[config.mk]
export PLATFORM = asap7
export DESIGN_NAME = tx_frontend
export DESIGN_NICKNAME = d
export VERILOG_FILES = /design/src/rtl/uart_pkg.sv /design/src/rtl/baud_acc.sv /design/src/rtl/tx_frontend.sv
export SDC_FILE = /design/constraint.sdc
export NUM_CORES = 1
export LEC_CHECK = 0
export ABC_AREA = 1
export BUFFER_PORTS_ARGS = -buffer_cell BUFx2_ASAP7_75t_R
export CAP_MARGIN = 15
export CELL_PAD_IN_SITES_DETAIL_PLACEMENT = 1
export CELL_PAD_IN_SITES_GLOBAL_PLACEMENT = 1
export CORE_ASPECT_RATIO = 1.2
export CORE_MARGIN = 1
export CORE_UTILIZATION = 35
export CORNER = BC
export DETAILED_ROUTE_END_ITERATION = 8
export PLACE_DENSITY = 0.68
export SYNTH_ARGS = -nofsm -noshare
export SYNTH_HDL_FRONTEND = slang
export SYNTH_SLANG_ARGS = --single-unit
[constraint.sdc]
# times in ps, capacitances in fF
create_clock -name clk_i -period 423 [get_ports clk_i]
set_input_delay 42.3 -clock clk_i [delete_from_list [all_inputs] [get_ports clk_i]]
set_output_delay 42.3 -clock clk_i [all_outputs]
set_load 1 [all_outputs]
[src/rtl/uart_pkg.sv]
// Shared UART definitions: frame-size bounds, parity encoding and TX state type.
// Imported by the TX front-end and the baud accumulator.
package uart_pkg;
  localparam int unsigned MIN_FRAME_SIZE = 8;
  localparam int unsigned MAX_FRAME_SIZE = 11;
  localparam logic [1:0]  PARITY_NONE    = 2'b00;
  localparam int unsigned PARITY_ODD_BIT = 0;
  localparam int unsigned ACC_W          = 16;
  localparam int unsigned CNT_W          = 4;
  localparam int unsigned SHIFT_W        = MAX_FRAME_SIZE + 1;

  typedef enum logic {
    IDLE = 1'b0,
    SEND = 1'b1
  } tx_state_t;
endpackage

[src/rtl/baud_acc.sv]
// Fractional baud accumulator: bit ACC_W of the register flags the end of a bit
// period; the carry is dropped on the next add so the phase wraps at 2^ACC_W.
module baud_acc
  import uart_pkg::*;
(
  input  logic             clk_i,
  input  logic             rst_ni,
  input  logic             clr_i,
  input  logic             en_i,
  input  logic [ACC_W-1:0] incr_i,
  output logic             ovf_o
);

  logic [ACC_W:0] acc_q;

  always_ff @(posedge clk_i) begin
    if (!rst_ni || clr_i) begin
      acc_q <= '0;
    end else if (en_i) begin
      acc_q <= {1'b0, acc_q[ACC_W-1:0]} + {1'b0, incr_i};
    end
  end

  assign ovf_o = acc_q[ACC_W];

endmodule

[src/rtl/tx_frontend.sv]
// UART transmit front-end: accepts one character per valid/ready handshake and
// shifts start, data (LSB first), optional parity and stop bits onto uart_tx_o.
module tx_frontend
  import uart_pkg::*;
(
  input  logic        clk_i,
  input  logic        rst_ni,
  input  logic [15:0] cr_acc_incr_i,
  input  logic        cr_ds_i,
  input  logic [1:0]  cr_p_i,
  input  logic        cr_s_i,
  input  logic [7:0]  data_i,
  input  logic        valid_i,
  output logic        ready_o,
  output logic        uart_tx_o,
  output logic        busy_o,
  output logic        done_o
);

  tx_state_t          state_q;
  logic [SHIFT_W-1:0] shift_q;
  logic [CNT_W-1:0]   cnt_q;
  logic [ACC_W-1:0]   incr_q;
  logic               tx_q;
  logic               ready_q;
  logic               busy_q;
  logic               done_q;
  logic               accept;
  logic               baud_ovf;
  logic               period_end;

  function automatic logic [CNT_W-1:0] frame_size(input logic ds, input logic [1:0] p,
                                                  input logic s);
    frame_size = CNT_W'(MIN_FRAME_SIZE) + CNT_W'(ds) + CNT_W'(p != PARITY_NONE) + CNT_W'(s);
  endfunction

  // Bits above the parity slot stay 1, so stop bits come for free and the
  // shift fill keeps the line high for any trailing period.
  function automatic logic [SHIFT_W-1:0] build_frame(input logic [7:0] d, input logic ds,
                                                     input logic [1:0] p);
    logic [SHIFT_W-1:0] f;
    logic               par;
    f    = '1;
    f[0] = 1'b0;
    par  = p[PARITY_ODD_BIT] ^ (ds ? ^d : ^d[6:0]);
    if (ds) begin
      f[8:1] = d;
      if (p != PARITY_NONE) f[9] = par;
    end else begin
      f[7:1] = d[6:0];
      if (p != PARITY_NONE) f[8] = par;
    end
    build_frame = f;
  endfunction

  assign accept     = (state_q == IDLE) && valid_i && ready_q;
  assign period_end = (state_q == SEND) && baud_ovf;

  baud_acc u_baud_acc (
    .clk_i  (clk_i),
    .rst_ni (rst_ni),
    .clr_i  (accept),
    .en_i   (state_q == SEND),
    .incr_i (incr_q),
    .ovf_o  (baud_ovf)
  );

  always_ff @(posedge clk_i) begin
    if (!rst_ni) begin
      state_q <= IDLE;
      shift_q <= '0;
      cnt_q   <= '0;
      incr_q  <= '0;
      tx_q    <= 1'b1;
      ready_q <= 1'b1;
      busy_q  <= 1'b0;
      done_q  <= 1'b0;
    end else begin
      done_q <= 1'b0;
      case (state_q)
        IDLE: begin
          tx_q <= 1'b1;
          if (accept) begin
            state_q <= SEND;
            ready_q <= 1'b0;
            busy_q  <= 1'b1;
            shift_q <= build_frame(data_i, cr_ds_i, cr_p_i);
            cnt_q   <= frame_size(cr_ds_i, cr_p_i, cr_s_i) + CNT_W'(1);
            incr_q  <= cr_acc_incr_i;
          end
        end
        SEND: begin
          if (period_end) begin
            cnt_q   <= cnt_q - CNT_W'(1);
            shift_q <= {1'b1, shift_q[SHIFT_W-1:1]};
            if (cnt_q == CNT_W'(1)) begin
              state_q <= IDLE;
              ready_q <= 1'b1;
              busy_q  <= 1'b0;
              done_q  <= 1'b1;
              tx_q    <= 1'b1;
            end else begin
              tx_q <= shift_q[1];
            end
          end else begin
            tx_q <= shift_q[0];
          end
        end
        default: state_q <= IDLE;
      endcase
    end
  end

  assign ready_o   = ready_q;
  assign uart_tx_o = tx_q;
  assign busy_o    = busy_q;
  assign done_o    = done_q;

endmodule
==> out/summary.txt, run 1 <==
global-route wire length before repair: 1.62 mm
Post-DP Area: 56.9 um^2
critical path peak fanout: 46
grt peak-use layer: M3
Post-Synthesis Cells: 423
via count: 3384
postcts setup bufs: 0
Avg WL per Cell: 1.75 um
DR iter-0 viols: 79
RSZ-0062 raised after global routing: false
Clock Path Buffers: 2
WL final: 962 um
P_leak: 34.5 nW
Setup CP Type: reg2reg
fillers: 921
Synth cell types: 30
mapped cell area: 52.5 um^2
Crit path required time: 456 ps
share of cells above drive strength 1: 28.9%
placed insts: 543
Core ar.: 147 um^2
Main synth FF type: DFFHQNx1
count of final setup violators: 0
Post-DP HPWL: 751 um
Fin Setup TNS: 0 ps
Detail Route Antenna Nets: 0
Ys Warns: 1
post-synthesis sequential area ratio: 30.0%
number of inserted diodes: 0
relative slew slack: 59.0%
pin count of the biggest net entering global routing: 47
Yosys reg bits: 54
Mean Syn Cell Area: 0.124 um^2
chip height: 15.4 um
total grt overflow: 0
grt M3 use: 13.0%
wire length on M2: 385 um
slack of the critical path: 132 ps
CTS tree: done
Initial Utilization: 35.7%
Hold Violations, Final: 0
vias in the first global route: 3489
# hold bufs at CTS: 0
worst slew pin tran: 131 ps
total clock buffers created by CTS: 5
routed wl M3: 511 um
period utilisation layout: 68.8%
# DRC: 0
fin cells: 551
fin nets: 484
Critical Path AT: 324 ps
Fmax: 3.43 GHz
GP Congestion: 0.517
GRT Total Usage: 6.05%
min cycle time layout: 291 ps
Worst VDD drop: 0.00344 V
PwrDens: 8690 nW/um^2
H-tree Lvls: 2
iteration count of the initial detailed-routing pass: 3
final instance area: 57.7 um^2
Die Span X: 13.2 um
total of max-cap violations: 0
Setup Skew: 4.38 ps
Async S/R FF share, synth: 0%
synthesized net count: 455
Worst Hold Class: in2reg
CP endpoint kind: flop
I/O pins: 35
cts repair resizes: 0
# rows: 49
M2 GRT Util: 12.5%
WL M4: 35 um
clock sink total: 54
Slew Limit Fails: 0
Worst setup SP type: flop
total chip power: 0.501 mW
die area: 203 um^2
Placement Setup Slack: 134 ps
Via density: 6.14
GRT M4 Usage: 1.64%
Buffers on Ports: 34
Root Buffer: BUFx4
outcome: complete, no violations
synth-to-layout area growth: 9.77%
clk slew on worst S/H paths: 26 ps
worst-skew pair later-pin latency: 47 ps
## synth_stat cells, types with 6 or more instances
master / n / area [um^2]
AO21x1: 37 / 3.24
NAND2x2: 6 / 0.875
OAI21x1: 19 / 2.22
NOR2x2: 6 / 0.875
INVx1: 53 / 2.32
AND2x2: 16 / 1.40
OA21x2: 20 / 2.04
AO22x1: 16 / 2.10
INVx2: 7 / 0.408
BUFx2: 9 / 0.656
NAND2x1: 39 / 3.41
NOR2x1: 35 / 3.06
DFFHQNx1: 54 / 15.7
AOI21x1: 48 / 5.60
XOR2x2: 19 / 3.05
XNOR2x2: 11 / 1.76
## layout by cell type, fill, tap and decap left out, types with 2 or more instances in the layout
master,instances
AND3x1,5
AOI21x1,48
NOR2x1,35
AO22x1,16
INVx2,7
AND2x2,16
XOR2x1,2
DFFHQNx1,54
NAND3x1,5
INVx3,2
NOR2x2,6
AO21x1,37
BUFx2,34
XOR2x2,19
NAND2x1,39
NAND2x2,6
OR2x2,2
OA21x2,20
XNOR2x1,3
INVx1,53
OAI21x1,19
XNOR2x2,11
BUFx4,5
## cells by family after synthesis
group	synth area share (%)
DFF	30.0
xor gates and xnor gates	10.8
AOI/OAI and AO/OA	29.9
adders and majority gates	0.638
buffers and inverters	7.22
and+or+nand+nor	21.4
## critical path, cell delays in order, from the launching register on
cell      delay [ps]
DFFHQNx1          38
BUFx3             47
NAND2x2           28
NOR2x2            15
NOR2x1            45
INVx1             57
AO21x1            28
AOI21x1           10
## worst paths after layout
path                    endpoint              start  cells past startpoint  slack (ps)
min reg2reg          shift_q[11]        shift_q[11]                      1          37
min                   incr_q[13]  cr_acc_incr_i[13]                      2           4
max reg2reg  u_baud_acc.acc_q[6]            state_q                      7         132
max          u_baud_acc.acc_q[6]            state_q                      7         132
## per-layer routing
metal	vias to the layer above	share of wire, %
M3	62	53
M4	23	3.6
M7	-	0
M2	1876	40
M1	1423	-
M6	0	0
M5	0	3.1
## power breakdown
| part | switching [mW] | internal (mW) |
|---|---|---|
| logic | 0.0874 | 0.0736 |
| clock network | 0.0650 | 0.0370 |
| registers | 0.0195 | 0.219 |
| total | 0.172 | 0.329 |
## sequential cells by signal, summed over array words and instances, names as in the netlist
register,flops
busy_o,1
cnt_q,4
done_o,1
incr_q,16
ready_o,1
shift_q,12
state_q,1
u_baud_acc.acc_q,17
uart_tx_o,1
## through the flow
stage	util (%)	hold WS, ps
after CTS	39.2	4.37
final	39.2	4.44
after global routing	39.2	1.26
after global placement	38.7	36.4
after floorplan	-	35.2
after detailed placement	38.7	36.9
## cell type report
cell class                      instances  area [um^2]  area share [%]
Sequential cell                        54         15.7            27.3
Timing Repair Buffer                   35         2.57            4.45
Clock inverter                          2        0.146           0.253
Clock buffer                            6        0.627            1.09
Multi-Input combinational cell        296         33.0            57.2
Tap cell                               98         2.86            4.96
Inverter                               60         2.73            4.73
(Power assumes the default switching activity.)
==> inputs of run 2 (changes only) <==
--- a/config.mk
+++ b/config.mk
@@ -5,7 +5,7 @@
 export SDC_FILE = /design/constraint.sdc
 export NUM_CORES = 1
 export LEC_CHECK = 0
-export ABC_AREA = 1
+export ABC_AREA = 0
 export BUFFER_PORTS_ARGS = -buffer_cell BUFx2_ASAP7_75t_R
 export CAP_MARGIN = 15
 export CELL_PAD_IN_SITES_DETAIL_PLACEMENT = 1
@@ -15,7 +15,7 @@
 export CORE_UTILIZATION = 35
 export CORNER = BC
 export DETAILED_ROUTE_END_ITERATION = 8
-export PLACE_DENSITY = 0.68
+export PLACE_DENSITY = 0.7
 export SYNTH_ARGS = -nofsm -noshare
 export SYNTH_HDL_FRONTEND = slang
 export SYNTH_SLANG_ARGS = --single-unit
==> constraint.sdc (replaced) <==
# times in ps, capacitances in fF
create_clock -name clk_i -period 250 [get_ports clk_i]
set_input_delay 25 -clock clk_i [delete_from_list [all_inputs] [get_ports clk_i]]
set_output_delay 25 -clock clk_i [all_outputs]
set_load 1 [all_outputs]
==> run 2 against run 1 <==
Compared with the run above: critical path depth grew 2; die area fell by 4.7%; clock power is 82% higher; area after synthesis is 5.5% lower; sequential share of layout area grew 0.19 points; non-clock buffer count grew 33; sequential power up 64%; combinational power up 29%; hold slack got worse by 1.7 ps; cell area is 0.71% lower; first-iteration DRC count decreased by 23%; utilization up 1.7 points.
==> out/summary.txt, run 2 <==
switching portion of total power: 31.1%
share of power burned in the clock network: 23.6%
biggest area consumer among synthesized cells: DFFHQNx1
mapped cell area: 49.6 um^2
Switch Pwr: 0.244 mW
reg-to-reg endpoint: u_baud_acc.acc_q[14]
Fmax: 4.07 GHz
die area: 194 um^2
wire length on M2: 405 um
pin count of the biggest net entering global routing: 28
critical path peak fanout: 4
max FFs per register: 17
synthesized net count: 396
period utilisation layout: 98.3%
DR iter-0 viols: 61
CP endpoint kind: flop
Worst Hold Class: in2reg
I/O pins: 35
Synth cell types: 36
Post-Synthesis Cells: 364
post-synthesis sequential area ratio: 31.7%
Initial Utilization: 35.5%
Buffers on Ports: 34
register share of total power: 49.8%
Comb power frac: 26.6%
Setup CP Type: reg2reg
Yosys reg bits: 54
count leader, synth: DFFHQNx1
total grt overflow: 0
P_leak: 36.3 nW
WL final: 993 um
# rows: 48
outcome: complete, no violations
Critical Path AT: 283 ps
count of final setup violators: 0
Final Util: 40.9%
cts repair resizes: 0
# DRC: 0
total clock buffers created by CTS: 5
chip height: 15.0 um
min cycle time layout: 246 ps
PwrDens: 13700 nW/um^2
leading cell type in the layout, fill and taps excluded: DFFHQNx1
fillers: 859
H-tree Lvls: 2
reg2reg start: u_baud_acc.acc_q[1]
synth-to-layout area growth: 15.3%
Crit path required time: 287 ps
via count: 3415
internal power: 0.541 mW
Via density: 6.57
Mean Syn Cell Area: 0.136 um^2
Root Buffer: BUFx4
Hold Violations, Final: 0
top cell type's share of synthesized area: 31.7%
Async S/R FF share, synth: 0%
clock sink total: 54
Post-DP HPWL: 744 um
Clock Path Buffers: 2
share of cells above drive strength 1: 45.0%
Main synth FF type: DFFHQNx1
WHS Endpoint: incr_q[4]
Detail Route Antenna Nets: 0
GP Congestion: 0.526
relative slew slack: 81.5%
multi-input logic area: 31.3 um^2
hold path startpoint: cr_acc_incr_i[4]
Core ar.: 140 um^2
Setup Skew: 4.38 ps
number of inserted diodes: 0
final instance area: 57.3 um^2
global-route wire length before repair: 1.62 mm
Slew Limit Fails: 0
most frequent cells in the layout: DFFHQNx1 (54), BUFx2 (51), INVx1 (32)
vias in the first global route: 3479
R2R setup slack: 4 ps
routed wl M3: 516 um
total of max-cap violations: 0
CTS tree: done
Worst setup SP type: flop
Worst R2R Path Depth: 9
Die Span X: 12.9 um
Worst VDD drop: 0.00354 V
Ys Warns: 1
Largest regs: u_baud_acc.acc_q: 17 flops, incr_q: 16 flops, shift_q: 12 flops
worst-skew pair later-pin latency: 46 ps
largest cells by area after synthesis: DFFHQNx1 (32%), XNOR2x2 (8.4%), AOI211x1 (4.6%)
fin cells: 520
placed insts: 493
fin nets: 455
Fin Setup TNS: 0 ps
GRT Total Usage: 6.36%
Synth top cells by count: DFFHQNx1 (54), INVx1 (32), XNOR2x2 (26)
hold path cells: 3
WL M4: 43 um
iteration count of the initial detailed-routing pass: 3
register area: 15.7 um^2
clk slew on worst S/H paths: 25 ps
Most flops, register: u_baud_acc.acc_q
Post-DP Area: 55.0 um^2
worst slew pin tran: 59.0 ps
total chip power: 0.785 mW
Avg WL per Cell: 1.91 um
==> run 2: logic make-up (layout without fill, tap and decap cells) <==
family                   Yosys count  count (layout)  synth area share [%]
adder cells (fa/ha/maj)           10              10                  2.79
AND/OR/NAND/NOR                  114             114                  20.9
buffers and inverters             48             108                  5.32
flip-flops                        54              54                  31.7
XOR/XNOR                          36              36                  11.8
AO/OA/AOI/OAI                    102             102                  27.5
==> run 2: area by class of cell <==
class                           instances  share of cell area, %
Clock buffer                            7                   1.30
Clock inverter                          1                  0.178
Inverter                               32                   2.44
Multi-Input combinational cell        262                   54.6
Sequential cell                        54                   27.5
Tap cell                               96                   4.89
Timing Repair Buffer                   68                   9.09
==> run 2: worst max-delay path by stage <==
stage                   startpoint              endpoint  slack [ps]  depth (start not counted)
2_1_floorplan            incr_q[0]  u_baud_acc.acc_q[14]           5                          9
3_3_place_gp   u_baud_acc.acc_q[1]  u_baud_acc.acc_q[14]           6                          9
3_5_place_dp   u_baud_acc.acc_q[1]  u_baud_acc.acc_q[14]      -0.006                          9
4_1_cts        u_baud_acc.acc_q[1]  u_baud_acc.acc_q[14]           2                          9
5_1_grt        u_baud_acc.acc_q[1]  u_baud_acc.acc_q[12]          -2                          9
6_report       u_baud_acc.acc_q[1]  u_baud_acc.acc_q[14]           4                          9
==> run 2: per-layer routing <==
layer | GRT usage, % | share of wire, %
M2 | 13.7 | 41
M3 | 13.8 | 52
M4 | 1.38 | 4.3
M5 | 1.74 | 2.8
M6 | 0 | 0
M7 | 0 | 0
==> run 2: repair_timing <==
item                       CTS  global route
setup buffers                0             2
hold buffers                17             0
setup endpoints to repair    0             2
hold endpoints to repair    17             0
==> run 2: metrics by stage <==
stage | hold slack [ps] | setup WS [ps]
floorplan | 29.4 | 5.33
global placement | 35.2 | 6.08
detailed placement | 35.5 | -0.00641
CTS | 1.89 | 1.86
global route | 0.759 | -2.13
finish | 2.75 | 4.13
==> run 2: power by group through the flow <==
| stage | registers [mW] | logic (mW) | clock network, mW |
|---|---|---|---|
| 6_report | 0.391 | 0.208 | 0.186 |
| 5_1_grt | 0.393 | 0.219 | 0.196 |
| 4_1_cts | 0.391 | 0.209 | 0.189 |
| 3_5_place_dp | 0.404 | 0.203 | 0 |
| 3_3_place_gp | 0.403 | 0.200 | 0 |
| 2_1_floorplan | 0.402 | 0.165 | 0 |
==> run 2: worst max-delay path: stages, from the launching register on <==
cell	delay, ps
DFFHQNx1	44
INVx1	16
FAx1	20
MAJx2	25
MAJx2	22
OA211x2	28
AND3x2	18
OA211x2	24
OR4x1	29
NAND2x1	10
==> inputs of run 3 (changes only) <==
==> constraint.sdc (replaced) <==
# times in ps, capacitances in fF
create_clock -name clk_i -period 205 [get_ports clk_i]
set_input_delay 20.5 -clock clk_i [delete_from_list [all_inputs] [get_ports clk_i]]
set_output_delay 20.5 -clock clk_i [all_outputs]
set_load 1 [all_outputs]
==> run 3 against run 2 <==
Compared with the run above: the flow now finishes with violations (negative setup slack); die area stayed put; highest routed layer unchanged; hold slack got worse by 1.9 ps; clock power rose by 30%; global-route usage rose by 0.32 points; sequential cell count stayed put; cell count rose by 11%; cell area increased by 9.0%; largest power group unchanged.
==> out/summary.txt, run 3 (same netlist as run 2, synthesis figures left out) <==
share of power burned in the clock network: 24.1%
worst slew pin tran: 49.1 ps
min cycle time layout: 235 ps
Buffers on Ports: 34
Largest regs: u_baud_acc.acc_q: 17 flops, incr_q: 16 flops, shift_q: 12 flops
Switch Pwr: 0.294 mW
clock sink total: 54
failing checks: negative setup slack
total grt overflow: 0
Comb power frac: 28.5%
final instance area: 62.4 um^2
Hold Violations, Final: 0
slack of the critical path: -29.6 ps
number of inserted diodes: 0
vias in the first global route: 3791
outcome: complete, but fails checks
GP Congestion: 0.544
Post-DP Area: 58.6 um^2
total of max-cap violations: 0
PwrDens: 16000 nW/um^2
DR iter-0 viols: 66
Worst VDD drop: 0.00518 V
WL final: 1.02 mm
H-tree Lvls: 2
iteration count of the initial detailed-routing pass: 4
period utilisation layout: 114%
placed insts: 532
I/O pins: 35
synth-to-layout area growth: 25.7%
via count: 3633
internal power: 0.705 mW
Setup Skew: 3.41 ps
Via density: 6.30
clk slew on worst S/H paths: 23 ps
R2R setup slack: -30 ps
Critical Path AT: 271 ps
total clock buffers created by CTS: 5
chip height: 15.0 um
Fmax: 4.26 GHz
CTS tree: done
fin cells: 577
Worst Hold Class: in2reg
P_leak: 43.2 nW
Most flops, register: u_baud_acc.acc_q
leading cell type in the layout, fill and taps excluded: BUFx2
Post-DP HPWL: 774 um
# DRC: 0
max FFs per register: 17
Fin Hold WS: 0.863 ps
CP endpoint kind: flop
pin count of the biggest net entering global routing: 19
critical path peak fanout: 4
Fin Setup TNS: -235 ps
Avg WL per Cell: 1.76 um
worst-skew pair later-pin latency: 45 ps
Detail Route Antenna Nets: 0
Initial Utilization: 35.5%
global-route wire length before repair: 1.71 mm
die area: 194 um^2
Slew Limit Fails: 0
Worst setup SP type: flop
count of final setup violators: 12
Root Buffer: BUFx4
Clock Path Buffers: 2
Crit path required time: 242 ps
share of cells above drive strength 1: 52.4%
GRT Total Usage: 6.68%
fin nets: 512
most frequent cells in the layout: BUFx2 (67), BUFx3 (57), DFFHQNx1 (51)
register share of total power: 47.4%
relative slew slack: 84.7%
Setup CP Type: reg2reg
switching portion of total power: 29.4%
Core ar.: 140 um^2
Die Span X: 12.9 um
# rows: 48
RSZ-0062 raised after global routing: true
Placement Setup Slack: -38.3 ps
## run 3: cell count changes in the layout (fill, tap and decap cells not counted), moves of 2 or more
| cell | before | now |
|---|---|---|
| DFFHQNx2 | 0 | 3 |
| BUFx6f | 0 | 2 |
| DFFHQNx1 | 54 | 51 |
| BUFx2 | 51 | 67 |
| BUFx3 | 17 | 57 |
## run 3: stage by stage
step / util [%] / power [mW]
after detailed placement: 41.8 / 0.760
final: 44.6 / 0.998
after floorplan: - / 0.692
after global placement: 41.8 / 0.757
after global routing: 44.6 / 1.03
after CTS: 44.3 / 1.00
## run 3: what timing repair did
| action | in CTS | in global routing |
|---|---|---|
| pin swaps | 28 | 15 |
| hold buffers | 29 | 3 |
| setup buffers | 5 | 2 |
| hold endpoints to repair | 17 | 3 |
| gates resized for setup | 2 | 0 |
| setup endpoints to repair | 11 | 13 |
## run 3: area by class of cell
cell class,count,area (um^2)
clock buffers,8,0.933
repair buffers,125,10.1
fillers,884,77.6
flip-flops and latches,54,15.8
inverters,32,1.41
multi-input cells,262,31.4
well taps,96,2.80
## run 3: worst paths after layout
| path | startpoint | endpoint | cells past startpoint |
|---|---|---|---|
| worst max-delay path | u_baud_acc.acc_q[0] | u_baud_acc.acc_q[14] | 9 |
| worst min-delay path | cr_acc_incr_i[3] | incr_q[3] | 3 |
| worst max register to register | u_baud_acc.acc_q[0] | u_baud_acc.acc_q[14] | 9 |
| worst min register to register | busy_o | busy_o | 1 |
## run 3: power groups by stage
| stage | clock (mW) | combinational (mW) | sequential, mW |
|---|---|---|---|
| finish | 0.241 | 0.284 | 0.474 |
| global route | 0.254 | 0.299 | 0.477 |
| CTS | 0.245 | 0.284 | 0.474 |
| detailed placement | 0 | 0.270 | 0.490 |
| global placement | 0 | 0.267 | 0.489 |
| floorplan | 0 | 0.202 | 0.490 |
## run 3: worst max-delay path: stages, from the launching register on
cell and delay, ps:
DFFHQNx1 43, NOR2x1 14, FAx1 19, MAJx2 24, MAJx2 20, OA211x2 28
AND3x4 21, OA211x2 23, OR4x1 25, NAND2x1 9
## run 3: per-layer routing
metal / track usage, % / wire, um / vias up
M7: 0 / 0 / -
M6: 0 / 0 / 0
M5: 1.62 / 24 / 0
M4: 1.59 / 42 / 17
M3: 14.6 / 539 / 93
M2: 14.3 / 410 / 2012
M1: - / - / 1511
